File: src/rtl/seq_divider.sv
// seq_divider: restoring divider, one quotient bit per clock; define SEQ_DIVIDER_SIGNED_EN for two's-complement operands
module seq_divider #(
  parameter int WIDTH = 8
) (
  input  logic             clk,
  input  logic             reset,
  input  logic             go,
  input  logic [WIDTH-1:0] dividend,
  input  logic [WIDTH-1:0] divisor,
  output logic             busy,
  output logic             done,
  output logic [WIDTH-1:0] quotient,
  output logic [WIDTH-1:0] remainder,
  output logic             div_by_zero
);
  localparam int CW = $clog2(WIDTH);
`ifdef SEQ_DIVIDER_SIGNED_EN
  typedef enum logic [1:0] {IDLE, CALC, FIX, DONE} state_t;
`else
  typedef enum logic [1:0] {IDLE, CALC, DONE} state_t;
`endif
  state_t state, next;
  logic [WIDTH-1:0] dvd, dvs, acc, a_mag, b_mag;
  logic [WIDTH:0] p, diff;
  logic [CW-1:0] cnt;
  logic dz, qbit, last;
`ifdef SEQ_DIVIDER_SIGNED_EN
  logic neg_q, neg_r;
  assign a_mag = dividend[WIDTH-1] ? -dividend : dividend;
  assign b_mag = divisor[WIDTH-1] ? -divisor : divisor;
`else
  assign a_mag = dividend;
  assign b_mag = divisor;
`endif
  // one restoring step: dvd doubles as dividend shifter and quotient collector
  always_comb begin
    p = {acc, dvd[WIDTH-1]};
    diff = p - {1'b0, dvs};
    qbit = ~diff[WIDTH];
    last = cnt == CW'(WIDTH - 1);
  end
  // state register
  always_ff @(posedge clk) begin
    if (reset) state <= IDLE;
    else state <= next;
  end
  // next-state and busy decode
  always_comb begin
    next = state;
    busy = 1'b0;
    case (state)
      IDLE: next = go ? (divisor == '0 ? DONE : CALC) : IDLE;
      CALC: begin
        busy = 1'b1;
`ifdef SEQ_DIVIDER_SIGNED_EN
        next = last ? FIX : CALC;
`else
        next = last ? DONE : CALC;
`endif
      end
`ifdef SEQ_DIVIDER_SIGNED_EN
      FIX: begin
        busy = 1'b1;
        next = DONE;
      end
`endif
      DONE: next = IDLE;
      default: next = IDLE;
    endcase
  end
  // working registers: operand capture, iteration, sign fix-up
  always_ff @(posedge clk) begin
    if (state == IDLE && go) begin
      if (divisor == '0) begin
        dvd <= '1;
        acc <= dividend;
        dz <= 1'b1;
      end else begin
        dvd <= a_mag;
        dvs <= b_mag;
        acc <= '0;
        cnt <= '0;
        dz <= 1'b0;
`ifdef SEQ_DIVIDER_SIGNED_EN
        neg_q <= dividend[WIDTH-1] ^ divisor[WIDTH-1];
        neg_r <= dividend[WIDTH-1];
`endif
      end
    end else if (state == CALC) begin
      dvd <= {dvd[WIDTH-2:0], qbit};
      acc <= qbit ? diff[WIDTH-1:0] : p[WIDTH-1:0];
      cnt <= cnt + CW'(1);
    end
`ifdef SEQ_DIVIDER_SIGNED_EN
    else if (state == FIX) begin
      dvd <= neg_q ? -dvd : dvd;
      acc <= neg_r ? -acc : acc;
    end
`endif
  end
  // result registers change only when an operation completes
  always_ff @(posedge clk) begin
    if (reset) begin
      done <= 1'b0;
      quotient <= '0;
      remainder <= '0;
      div_by_zero <= 1'b0;
    end else begin
      done <= state == DONE;
      if (state == DONE) begin
        quotient <= dvd;
        remainder <= acc;
        div_by_zero <= dz;
      end
    end
  end
endmodule
File: config.mk
export PLATFORM = asap7
export DESIGN_NAME = seq_divider
export DESIGN_NICKNAME = d
export VERILOG_FILES = /design/src/rtl/seq_divider.sv
export SDC_FILE = /design/constraint.sdc
export NUM_CORES = 1
export LEC_CHECK = 0
export ABC_AREA = 1
export BUFFER_PORTS_ARGS = -buffer_cell BUFx2_ASAP7_75t_R
export CORE_MARGIN = 1
export CORE_UTILIZATION = 36
export CORNER = TC
export CTS_BUF_LIST = BUFx8_ASAP7_75t_R
export DETAILED_ROUTE_END_ITERATION = 12
export GPL_ROUTABILITY_DRIVEN = 0
export MAX_ROUTING_LAYER = M5
export PLACE_DENSITY_LB_ADDON = 0.1
export SYNTH_ARGS = -nofsm -noshare
export SYNTH_HDL_FRONTEND = slang
export SYNTH_SLANG_ARGS = --single-unit
File: constraint.sdc
# times in ps, capacitances in fF
create_clock -name clk -period 550 [get_ports clk]
set_input_delay 55 -clock clk [delete_from_list [all_inputs] [get_ports clk]]
set_output_delay 55 -clock clk [all_outputs]
set_load 2 [all_outputs]
After elaboration in Yosys (flattened, before gate mapping)
Cells that the tools add are included.
{"block": "totals", "register_bits": 48, "in_bits": 19, "output_inout_bits": 19}
{"block": "classes", "addsub": 2, "n_eq_ne": 4, "n_mux": 16, "bitwise": 2, "reduce_logical": 6}
{"op": "two-way mux 8 bit", "n": 7}
{"op": "two-way mux 3 bit", "n": 3}
{"op": "subtractor 9 x 8 -> 9 bit", "n": 1}
{"op": "logical NOT 8 bit", "n": 1}
{"op": "two-way mux 2 bit", "n": 3}
{"op": "one-hot mux 2 bit (2 select lines)", "n": 1}
{"op": "AND reduction 2 bit", "n": 2}
{"op": "adder 3 x 1 -> 3 bit (second input constant)", "n": 1}
{"op": "equality test 3 bit (second input constant)", "n": 1}
{"op": "equality test 2 x 1 -> 1 bit (second input constant)", "n": 1}
{"op": "equality test 2 bit (second input constant)", "n": 1}
{"op": "logical NOT 2 bit", "n": 1}
{"op": "two-way mux 1 bit", "n": 2}
{"op": "inequality test 2 bit (second input constant)", "n": 1}
{"op": "inverter 1 bit", "n": 2}
{"op": "nonzero test 2 bit", "n": 1}
{"op": "logical AND 1 bit", "n": 1}

Depth between registers and ports, before layout
Gate-level depths: netlist of the first run.
{"block": "depth", "depth_word": 4, "depth_mapped": 12, "ltp_nobuf": 11}

Worst setup path after synthesis of the first run
OpenSTA, ideal clock, no wires.
{"block": "synth_timing", "path_kind": "flip-flop to flip-flop", "start": "register dvd[7]", "end": "register acc[6]", "arrival_ps": 306.1, "required_time_ps": 529.3, "path_slack_ps": 223.2, "path_stages_with_launch": 12, "path_buffers": 1, "cell_sequence": "DFFHQNx1 -> INVx1 -> NOR2x1 -> FAx1 -> OAI21x1 -> AOI21x1 -> NAND2x1 -> NAND3x1 -> NAND2x2 -> BUFx12f -> AO21x1 -> OAI21x1"}
{"block": "synth_between", "elab_chain_cells": 4}
{"item": "start, declared", "line": "23", "rtl": "logic [WIDTH-1:0] dvd, dvs, acc, a_mag, b_mag;"}
{"item": "start signal, assigned", "line": "79", "rtl": "dvd <= a_mag;"}
{"item": "start signal, assigned", "line": "90", "rtl": "dvd <= {dvd[WIDTH-2:0], qbit};"}
{"item": "subtractor 9 x 8 -> 9 bit", "line": "38", "rtl": "diff = p - {1'b0, dvs};"}
{"item": "two-way mux 8 bit", "line": "91", "rtl": "acc <= qbit ? diff[WIDTH-1:0] : p[WIDTH-1:0];"}
{"item": "two-way mux 8 bit", "line": "89", "rtl": "end else if (state == CALC) begin"}
{"item": "two-way mux 8 bit", "line": "73", "rtl": "if (state == IDLE && go) begin"}
{"item": "end signal, assigned", "line": "76", "rtl": "acc <= dividend;"}
{"item": "end signal, assigned", "line": "91"}
{"item": "end, declared", "line": "23"}
Every way passes these cells. The select of a mux whose other input is x is not followed.
A chain may end at the register's enable or synchronous reset.

Worst setup path in the final report of the first run
{"block": "layout_timing", "start": "register state[0]", "end": "register dvd[5]"}
{"block": "layout_between", "elab_chain_cells": 3}
{"item": "start, declared", "line": "22", "rtl": "state_t state, next;"}
{"item": "start signal, assigned", "line": "45", "rtl": "else state <= next;"}
{"item": "logical NOT 2 bit", "line": "73"}
{"item": "logical AND 1 bit", "line": "73"}
{"item": "two-way mux 8 bit / nonzero test 2 bit (equally long branches)"}
Several ways; a longest one is shown, not always the timed one.

==> results.yml, run 1 <==
status:
  status: "completed"
critical_path:
  rrSetupSlack_ps: 185
  slowest_stage: "NOR2x1"
  path_buf_inv: 2
  rr_worst_depth: 6
  start_kind: "flop"
  critPathCaptureType: "flop"
  required_ps: 595
  crit_arrival_ps: 410
  path_class: "reg -> reg"
  crit_path_max_incr_delay_ps: 81
  reg2reg_from: "state[0]$_SDFF_PP0_"
  crit_fanout: 17
  critPathTopFamily: "simple AND/OR/NAND/NOR gates"
  timing.rr.end: "dvd[5]$_DFFE_PP_"
  path_cells: "AND3x1 -> INVx1 -> NOR2x1 -> INVx2 -> OA21x2 -> AO21x1"
clock_network:
  cts_resized: 0
  clk_path_buf_depth: 2
  hold_buffers: 0
  clk_latency_ps: 50
  postCtsSetupRepairBufs: 0
  h-tree-depth: 2
  cts_buffers: 5
  root_buffer: "BUFx8"
  cts_sinks: 48
  cts_tree: "built"
  clk_pin_slew_ps: 18
synth:
  avgSynthCellArea_sq_um: 0.1216
  syn_inst: 321
  yosys_warnings: 1
  synthDistinctLibCells: 25
  ys_ff_latch: 48
  syn-num-nets: 341
  synth_area_leaders: "DFFHQNx1 36%, OA21x2 11%, AO21x1 8.3%, NOR2x1 7.6%, INVx1 6.0%"
  ys_seq_area_share_pct: 35.85
  syn_area_sq_um: 39.05
  netlist.area_leader.share_pct: 35.85
  yosys.area.top_type: "DFFHQNx1"
power:
  p_int_mw: 0.2569
  ir_drop_v: 0.002486
  p_seq_share_pct: 37.2
  p_sw_mw: 0.1699
  cellPowerDensity_mw_per_mm2: 9687
  swShare_pct: 39.80
  power_frac_comb_pct: 46.8
  clockPowerShare_pct: 16.0
  power.leakage_nw: 37.34
placed_design:
  hpwl_um: 565.3
  port_buffers: 37
  placed_area_sq_um: 43.01
hold_path:
  holdPathStages: 2
  min_path_type: "in -> reg"
  hp-start: "reset"
  min_to: "state[0]$_SDFF_PP0_"
global_routing:
  grt_util_all_layers_pct: 7.871
  grt-ovfl-total: 0
  grt_pass1_wl_um: 1183
  grt_max_degree: 19
  grt_pass1_vias: 2537
routing:
  num_vias: 2548
  wl_per_cell_um: 1.655
  routed_wl_um: 715
  wl_m2_um: 332
  first_pass_iters: 2
  antenna_left: 0
  wl_m4_um: 31
  wl_m3_um: 327
  dr.first_iter.drc_count: 39
  vias_per_cell: 5.898
  drc: 0
timing:
  clock_skew_ps: 2.719
  timing.final.crit_period_ps: 365.1
  rsz0062_at_grt: "no"
  final-setup-viol-count: 0
  hold_viol: 0
  slew_viol_final: 0
  fmax_mhz: 2739
  worst_pin_slew_ps: 154.7
  tns_ps: 0
  relSlewSlack_pct: 51.65
  fin_crit_sh_pct: 66.38
final_layout:
  postLayoutCellArea_sq_um: 44.06
  area_growth_pct: 12.85
  nets: 375
  insertedDiodeCount: 0
  layout-drive-gt1-share_pct: 31.46
  nFillCells: 576
floorplan:
  die_x_um: 12.41
  die_h_um: 12.41
  start_util_pct: 36.70
  coreArea_sq_um: 106.4
  pin_count: 38
  rows: 38
  dieArea_sq_um: 154.1
job:
  maxCapViolCount: 0
-- cells by family after synthesis --
group	synth area share (%)
xor gates and xnor gates	6.199
AOI/OAI and AO/OA	31.81
buffers and inverters	9.074
and+or+nand+nor	16.54
DFF	35.85
adders and majority gates	0.5228
-- registers in the layout, indices dropped and copies added (netlist names) --
name	cells
quotient	8
state	2
dvs	8
done	1
cnt	3
acc	8
remainder	8
div_by_zero	1
dvd	8
dz	1
-- metrics by stage --
step	instances	worst slack (ps)	utilization, %	hold slack (ps)	power [mW]
2_1_floorplan	321	223.2	-	50.16	0.3510
3_3_place_gp	424	188.0	40.43	51.96	0.3638
3_5_place_dp	424	182.2	40.43	52.33	0.3640
4_1_cts	432	181.6	41.42	17.84	0.4301
5_1_grt	432	165.2	41.42	18.41	0.4446
6_report	432	184.9	41.42	18.02	0.4268
-- power groups by stage --
stage | clock (mW) | sequential (mW) | combinational (mW)
2_1_floorplan | 0 | 0.159 | 0.192
3_3_place_gp | 0 | 0.163 | 0.201
3_5_place_dp | 0 | 0.163 | 0.201
4_1_cts | 0.0695 | 0.159 | 0.202
5_1_grt | 0.0725 | 0.160 | 0.212
6_report | 0.0683 | 0.159 | 0.200
-- metal layers --
metal | GRT usage (%) | share of wire, % | up-vias
M4 | 1.658 | 4.3 | 21
M3 | 11.80 | 46 | 65
M7 | - | 0 | -
M6 | - | 0 | 0
M2 | 14.18 | 46 | 1362
M5 | 1.796 | 3.1 | 0
M1 | - | - | 1100
-- placed cells by master, fill, tap and decap left out, types with 8 or more instances in the layout --
| cell type | count |
|---|---|
| INVx1 | 55 |
| DFFHQNx1 | 48 |
| OA21x2 | 41 |
| AO21x1 | 37 |
| BUFx2 | 37 |
| NOR2x1 | 34 |
| NAND2x1 | 20 |
| OAI21x1 | 16 |
| AOI21x1 | 13 |
| XOR2x2 | 8 |
-- cell usage after synthesis, drive strengths merged --
library cell,instances
NAND3,3
AOI211,1
OAI21,16
NAND2,22
DFFHQN,48
INV,58
AO21,38
OA211,1
BUF,10
AND2,5
XNOR2,6
XOR2,9
AOI22,6
NOR2,34
FA,1
AO32,3
OA21,41
AOI21,13
AND3,6
-- final cells by class --
class                      instances  area (sq um)  share of cell area, %
clock inverter                     3        0.1750                 0.3971
timing repair buffer              37         2.697                  6.122
tap                               76         2.216                  5.030
sequential                        48         14.00                  31.77
clock buffer                       5        0.8748                  1.985
multi-input combinational        205         21.51                  48.81
inverter                          58         2.595                  5.890
-- worst max path at each step --
stage | start | to | slack, ps | cells past startpoint
floorplan | dvd[7]$_DFFE_PP_ | acc[6]$_DFFE_PP_ | 223 | 11
global placement | go | dvd[5]$_DFFE_PP_ | 188 | 7
detailed placement | go | dvd[7]$_DFFE_PP_ | 182 | 7
CTS | state[0]$_SDFF_PP0_ | dvd[5]$_DFFE_PP_ | 182 | 6
global route | state[0]$_SDFF_PP0_ | dvd[5]$_DFFE_PP_ | 165 | 6
finish | state[0]$_SDFF_PP0_ | dvd[5]$_DFFE_PP_ | 185 | 6
Note: power is estimated with default switching activity, not from simulation.
==> run 2: changes to the inputs <==
- ABC_AREA: 1 -> 0
- clock period: 550 -> 340 ps (I/O delays scaled with it)
==> results.yml, run 2 <==
clock_network:
  clk_pin_slew_ps: 19
  h-tree-depth: 2
  cts_tree: "built"
  cts_sinks: 48
  root_buffer: "BUFx8"
  cts_resized: 0
  clk_latency_ps: 50
  cts_buffers: 5
  postCtsSetupRepairBufs: 0
  hold_buffers: 0
  clk_path_buf_depth: 2
timing:
  relSlewSlack_pct: 64.27
  hold_viol: 0
  setup_slack_ps: 4.270
  hold_slack_ps: 4.945
  fin_crit_sh_pct: 98.74
  rsz0062_at_grt: "yes"
  worst_pin_slew_ps: 114.3
  fmax_mhz: 2979
  slew_viol_final: 0
  final-setup-viol-count: 0
  clock_skew_ps: 3.270
  timing.final.crit_period_ps: 335.7
synth:
  synthArstFlopShare_pct: 0
  synth.cells.most_frequent: "56 x INVx1, 48 x DFFHQNx1, 39 x AO21x1"
  yosysMostFrequentCell: "INVx1"
  synthDistinctLibCells: 37
  synth_flop_cell: "DFFHQNx1"
  synth_area_leaders: "DFFHQNx1 35%, AO21x1 8.6%, INVx1 6.1%, OA211x2 5.9%, AO31x2 4.1%"
  ys_ff_latch: 48
  netlist.area_leader.share_pct: 35.13
  syn-num-nets: 331
  syn_area_sq_um: 39.85
  yosys.area.top_type: "DFFHQNx1"
  ys_seq_area_share_pct: 35.13
  avgSynthCellArea_sq_um: 0.1281
  yosys_warnings: 1
  syn_inst: 311
routing:
  first_pass_iters: 4
  wl_m2_um: 385
  vias_per_cell: 6.707
  wl_per_cell_um: 1.965
  antenna_left: 0
  routed_wl_um: 853
  wl_m3_um: 401
  num_vias: 2911
  routed.top_layer: "M5"
  wl_m4_um: 44
  drc: 0
  dr.first_iter.drc_count: 55
power:
  swShare_pct: 37.98
  power_frac_comb_pct: 49.6
  clockPowerShare_pct: 15.5
  power.leakage_nw: 39.97
  p_sw_mw: 0.2872
  p_int_mw: 0.4688
  cellPowerDensity_mw_per_mm2: 16320
  p_seq_share_pct: 34.9
  ir_drop_v: 0.004041
critical_path:
  path_buf_inv: 1
  required_ps: 388
  crit_path_max_incr_delay_ps: 55
  start_kind: "flop"
  path_class: "reg -> reg"
  path_cells: "INVx1 -> AND2x2 -> FAx1 -> MAJx2 -> AND3x1 -> OR4x2 -> AND3x2 -> OA211x2 -> OA33x2"
  crit_arrival_ps: 383
  critPathCaptureType: "flop"
  slowest_stage: "DFFHQNx1"
  rrSetupSlack_ps: 4
  critPathTopFamily: "simple AND/OR/NAND/NOR gates"
  crit_fanout: 6
floorplan:
  die_h_um: 12.52
  start_util_pct: 37.07
  coreArea_sq_um: 107.5
  dieArea_sq_um: 156.8
  rows: 38
  die_x_um: 12.52
  pin_count: 38
placed_design:
  port_buffers: 37
  hpwl_um: 651.4
  dp_slack_ps: 3.690
  dp_cells: 426
  placed_area_sq_um: 44.99
final_layout:
  multiInputGateArea_sq_um: 21.74
  stdcell_count: 434
  ff_latch_area_sq_um: 14.00
  nets: 377
  insertedDiodeCount: 0
  postLayoutCellArea_sq_um: 46.34
  fin_util_pct: 43.11
  nFillCells: 578
  final_common_cell: "INVx1"
  area_growth_pct: 16.28
  layout-drive-gt1-share_pct: 35.20
  layout_common_cells: "56 x INVx1, 48 x DFFHQNx1, 39 x AO21x1"
global_routing:
  grt_max_degree: 21
  grt_pass1_wl_um: 1357
  grt_util_all_layers_pct: 9.020
  grt_pass1_vias: 2718
  grt-ovfl-total: 0
status:
  status: "completed"
hold_path:
  min_path_type: "in -> reg"
job:
  maxCapViolCount: 0
run 2: cell types whose count changed in the layout (fill, tap and decap cells not counted), moves of 6 or more:
cell	before	now
NAND2x1	20	11
OA211x2	1	20
AO31x2	0	7
OA21x2	41	3
OR3x1	0	7
BUFx3	0	21
NOR2x1	34	11
AO221x1	0	10
AOI22x1	6	0
AO32x1	3	9
AOI21x1	13	5
XOR2x2	8	0
run 2: stage by stage:
step                      total power [mW]  setup TNS, ps
final                               0.7560              0
after global routing                0.7843         -27.59
after CTS                           0.7601              0
after detailed placement            0.6452              0
after global placement              0.6441              0
after floorplan                     0.5921         -32.71
run 2: cell type report:
class | instances | share of cell area (%)
Clock inverter | 3 | 1.007
Clock buffer | 5 | 1.888
Tap cell | 76 | 4.783
Sequential cell | 48 | 30.21
Timing Repair Buffer | 58 | 9.786
Multi-Input combinational cell | 187 | 46.92
Inverter | 57 | 5.412
run 2: cells by family after synthesis:
kind of cell,Yosys count,synth area share [%]
compound gates,115,35.46
fa+ha+maj,5,1.829
buf+inv,76,10.32
simple gates,59,13.94
flops,48,35.13
xor+xnor,8,3.330
run 2: power groups by stage:
stage / clock [mW] / sequential [mW] / combinational, mW
2_1_floorplan: 0 / 0.266 / 0.326
3_3_place_gp: 0 / 0.271 / 0.373
3_5_place_dp: 0 / 0.271 / 0.375
4_1_cts: 0.120 / 0.264 / 0.376
5_1_grt: 0.125 / 0.267 / 0.393
6_report: 0.117 / 0.264 / 0.375
run 2: layer usage:
| metal | vias up | GRT usage [%] |
|---|---|---|
| M1 | 1175 | - |
| M7 | - | - |
| M3 | 101 | 13.46 |
| M5 | 0 | 1.804 |
| M4 | 24 | 1.849 |
| M6 | 0 | - |
| M2 | 1611 | 16.66 |
run 2: worst reg2reg max path: stages, from the launching register on:
cell	delay [ps]
DFFHQNx1	55
INVx1	15
AND2x2	23
FAx1	24
MAJx2	41
AND3x1	21
OR4x2	53
AND3x2	31
OA211x2	35
OA33x2	36
run 2: path summary, 6_finish.rpt:
check,start,endpoint,depth (start not counted)
worst min register to register,dz$_DFFE_PP_,dz$_DFFE_PP_,1
worst min-delay path,divisor[2],dvs[2]$_DFFE_PP_,2
worst max-delay path,dvs[0]$_DFFE_PP_,acc[0]$_DFFE_PP_,9
worst max register to register,dvs[0]$_DFFE_PP_,acc[0]$_DFFE_PP_,9
==> run 3: changes to the inputs <==
- PLACE_DENSITY_LB_ADDON: 0.1 -> 0.2
- SETUP_SLACK_MARGIN: unset -> 2.0
==> results.yml, run 3 (same netlist as run 2, synthesis figures left out) <==
critical_path:
  required_ps: 387
  critPathTopFamily: "simple AND/OR/NAND/NOR gates"
  endpoint: "acc[6]$_DFFE_PP_"
  crit_fanout: 5
  crit_path_max_incr_delay_ps: 55
  critPathCaptureType: "flop"
  start_kind: "flop"
  crit_arrival_ps: 377
  path_class: "reg -> reg"
  timing.rr.end: "acc[6]$_DFFE_PP_"
  critPathLaunch: "dvs[0]$_DFFE_PP_"
  path_buf_inv: 1
  path_cells: "INVx1 -> AND2x2 -> FAx1 -> MAJx2 -> AND3x1 -> OR4x2 -> AO32x1 -> XNOR2x1 -> AO222x2"
  cp.depth: 9
  rrSetupSlack_ps: 10
  rr_worst_depth: 9
  slowest_stage: "DFFHQNx1"
  reg2reg_from: "dvs[0]$_DFFE_PP_"
clock_network:
  cts_resized: 0
  h-tree-depth: 2
  hold_buffers: 0
  clk_latency_ps: 51
  cts_tree: "built"
  cts_sinks: 48
  postCtsSetupRepairBufs: 0
  clk_path_buf_depth: 2
  root_buffer: "BUFx8"
  cts_buffers: 5
  clk_pin_slew_ps: 20
floorplan:
  rows: 38
  die_h_um: 12.52
  dieArea_sq_um: 156.8
  coreArea_sq_um: 107.5
  pin_count: 38
  start_util_pct: 37.07
  die_x_um: 12.52
global_routing:
  grt_util_all_layers_pct: 8.814
  grt-ovfl-total: 0
  grt_max_degree: 23
  grt_pass1_wl_um: 1333
  grt_pass1_vias: 2747
final_layout:
  postLayoutCellArea_sq_um: 46.23
  layout_common_cells: "56 x INVx1, 48 x DFFHQNx1, 39 x AO21x1"
  layout-drive-gt1-share_pct: 35.38
  insertedDiodeCount: 0
  final_common_cell: "INVx1"
  area_growth_pct: 16.03
  nets: 378
placed_design:
  dp_slack_ps: 5.304
  placed_area_sq_um: 44.91
  hpwl_um: 631.1
  port_buffers: 37
timing:
  slew_viol_final: 0
  final-setup-viol-count: 0
  worst_pin_slew_ps: 116.8
  clock_skew_ps: 3.493
  fmax_mhz: 3026
  hold_viol: 0
  relSlewSlack_pct: 63.50
  hold_slack_ps: 4.762
  fin_crit_sh_pct: 97.19
  setup_slack_ps: 9.548
  tns_ps: 0
  rsz0062_at_grt: "yes"
  timing.final.crit_period_ps: 330.5
job:
  maxCapViolCount: 0
routing:
  num_vias: 2904
  first_pass_iters: 3
  antenna_left: 0
  wl_m2_um: 354
  drc: 0
  dr.first_iter.drc_count: 77
  wl_m4_um: 51
  wl_per_cell_um: 1.899
  routed_wl_um: 826
  wl_m3_um: 391
  vias_per_cell: 6.676
hold_path:
  min_path_type: "in -> reg"
status:
  status: "completed"
power:
  ir_drop_v: 0.003582
  power.leakage_nw: 40.07
  cellPowerDensity_mw_per_mm2: 16390
[run 3: changes by cell type in the layout (fill, tap and decap cells not counted)]
cell / change
BUFx3: +1
CKINVDCx5p33: -1
INVx3: -1
INVx5: +2
[run 3: worst reg2reg max path: cells and delay by family (launching register included)]
family          cells  stage delay [ps]
compound gates      2               79
simple gates        3               96
fa+ha+maj           2               59
xor+xnor            1               22
buf+inv             1               15
flops               1               55
[run 3: per-layer routing]
layer	up-vias	part of all wire, %	GRT usage [%]
M7	-	0	-
M6	0	0	-
M5	0	3.5	2.396
M4	30	6.2	1.536
M3	118	47	13.12
M2	1579	43	16.00
M1	1177	-	-
[run 3: stage by stage]
stage,power [mW],utilization (%),cells
after CTS,0.7574,42.85,433
final,0.7578,43.01,435
after global placement,0.6402,41.78,425
after floorplan,0.5921,-,311
after global routing,0.7863,43.01,435
after detailed placement,0.6417,41.78,425
[run 3: cell type report]
class | count | area, sq um
clock inverter | 3 | 0.2770
inverter | 57 | 2.508
timing repair buffer | 59 | 4.622
fill | 560 | 61.25
sequential | 48 | 14.00
multi-input combinational | 187 | 21.74
tap | 76 | 2.216
clock buffer | 5 | 0.8748
[run 3: worst min path at each step]
stage	start	endpoint	slack (ps)	cells after the start
2_1_floorplan	divisor[5]	dvs[5]$_DFFE_PP_	42	1
3_3_place_gp	dz$_DFFE_PP_	dz$_DFFE_PP_	54	1
3_5_place_dp	dz$_DFFE_PP_	dz$_DFFE_PP_	55	1
4_1_cts	divisor[0]	dvs[0]$_DFFE_PP_	4	2
5_1_grt	divisor[4]	dvs[4]$_DFFE_PP_	3	2
6_report	divisor[0]	dvs[0]$_DFFE_PP_	5	2
[run 3: where the power goes]
group / internal [mW] / total, mW / leakage [nW] / switching [mW]
logic: 0.190 / 0.376 / 27.8 / 0.186
clock network: 0.0553 / 0.119 / 1.53 / 0.0635
registers: 0.225 / 0.263 / 10.8 / 0.0374
total: 0.470 / 0.758 / 40.1 / 0.287
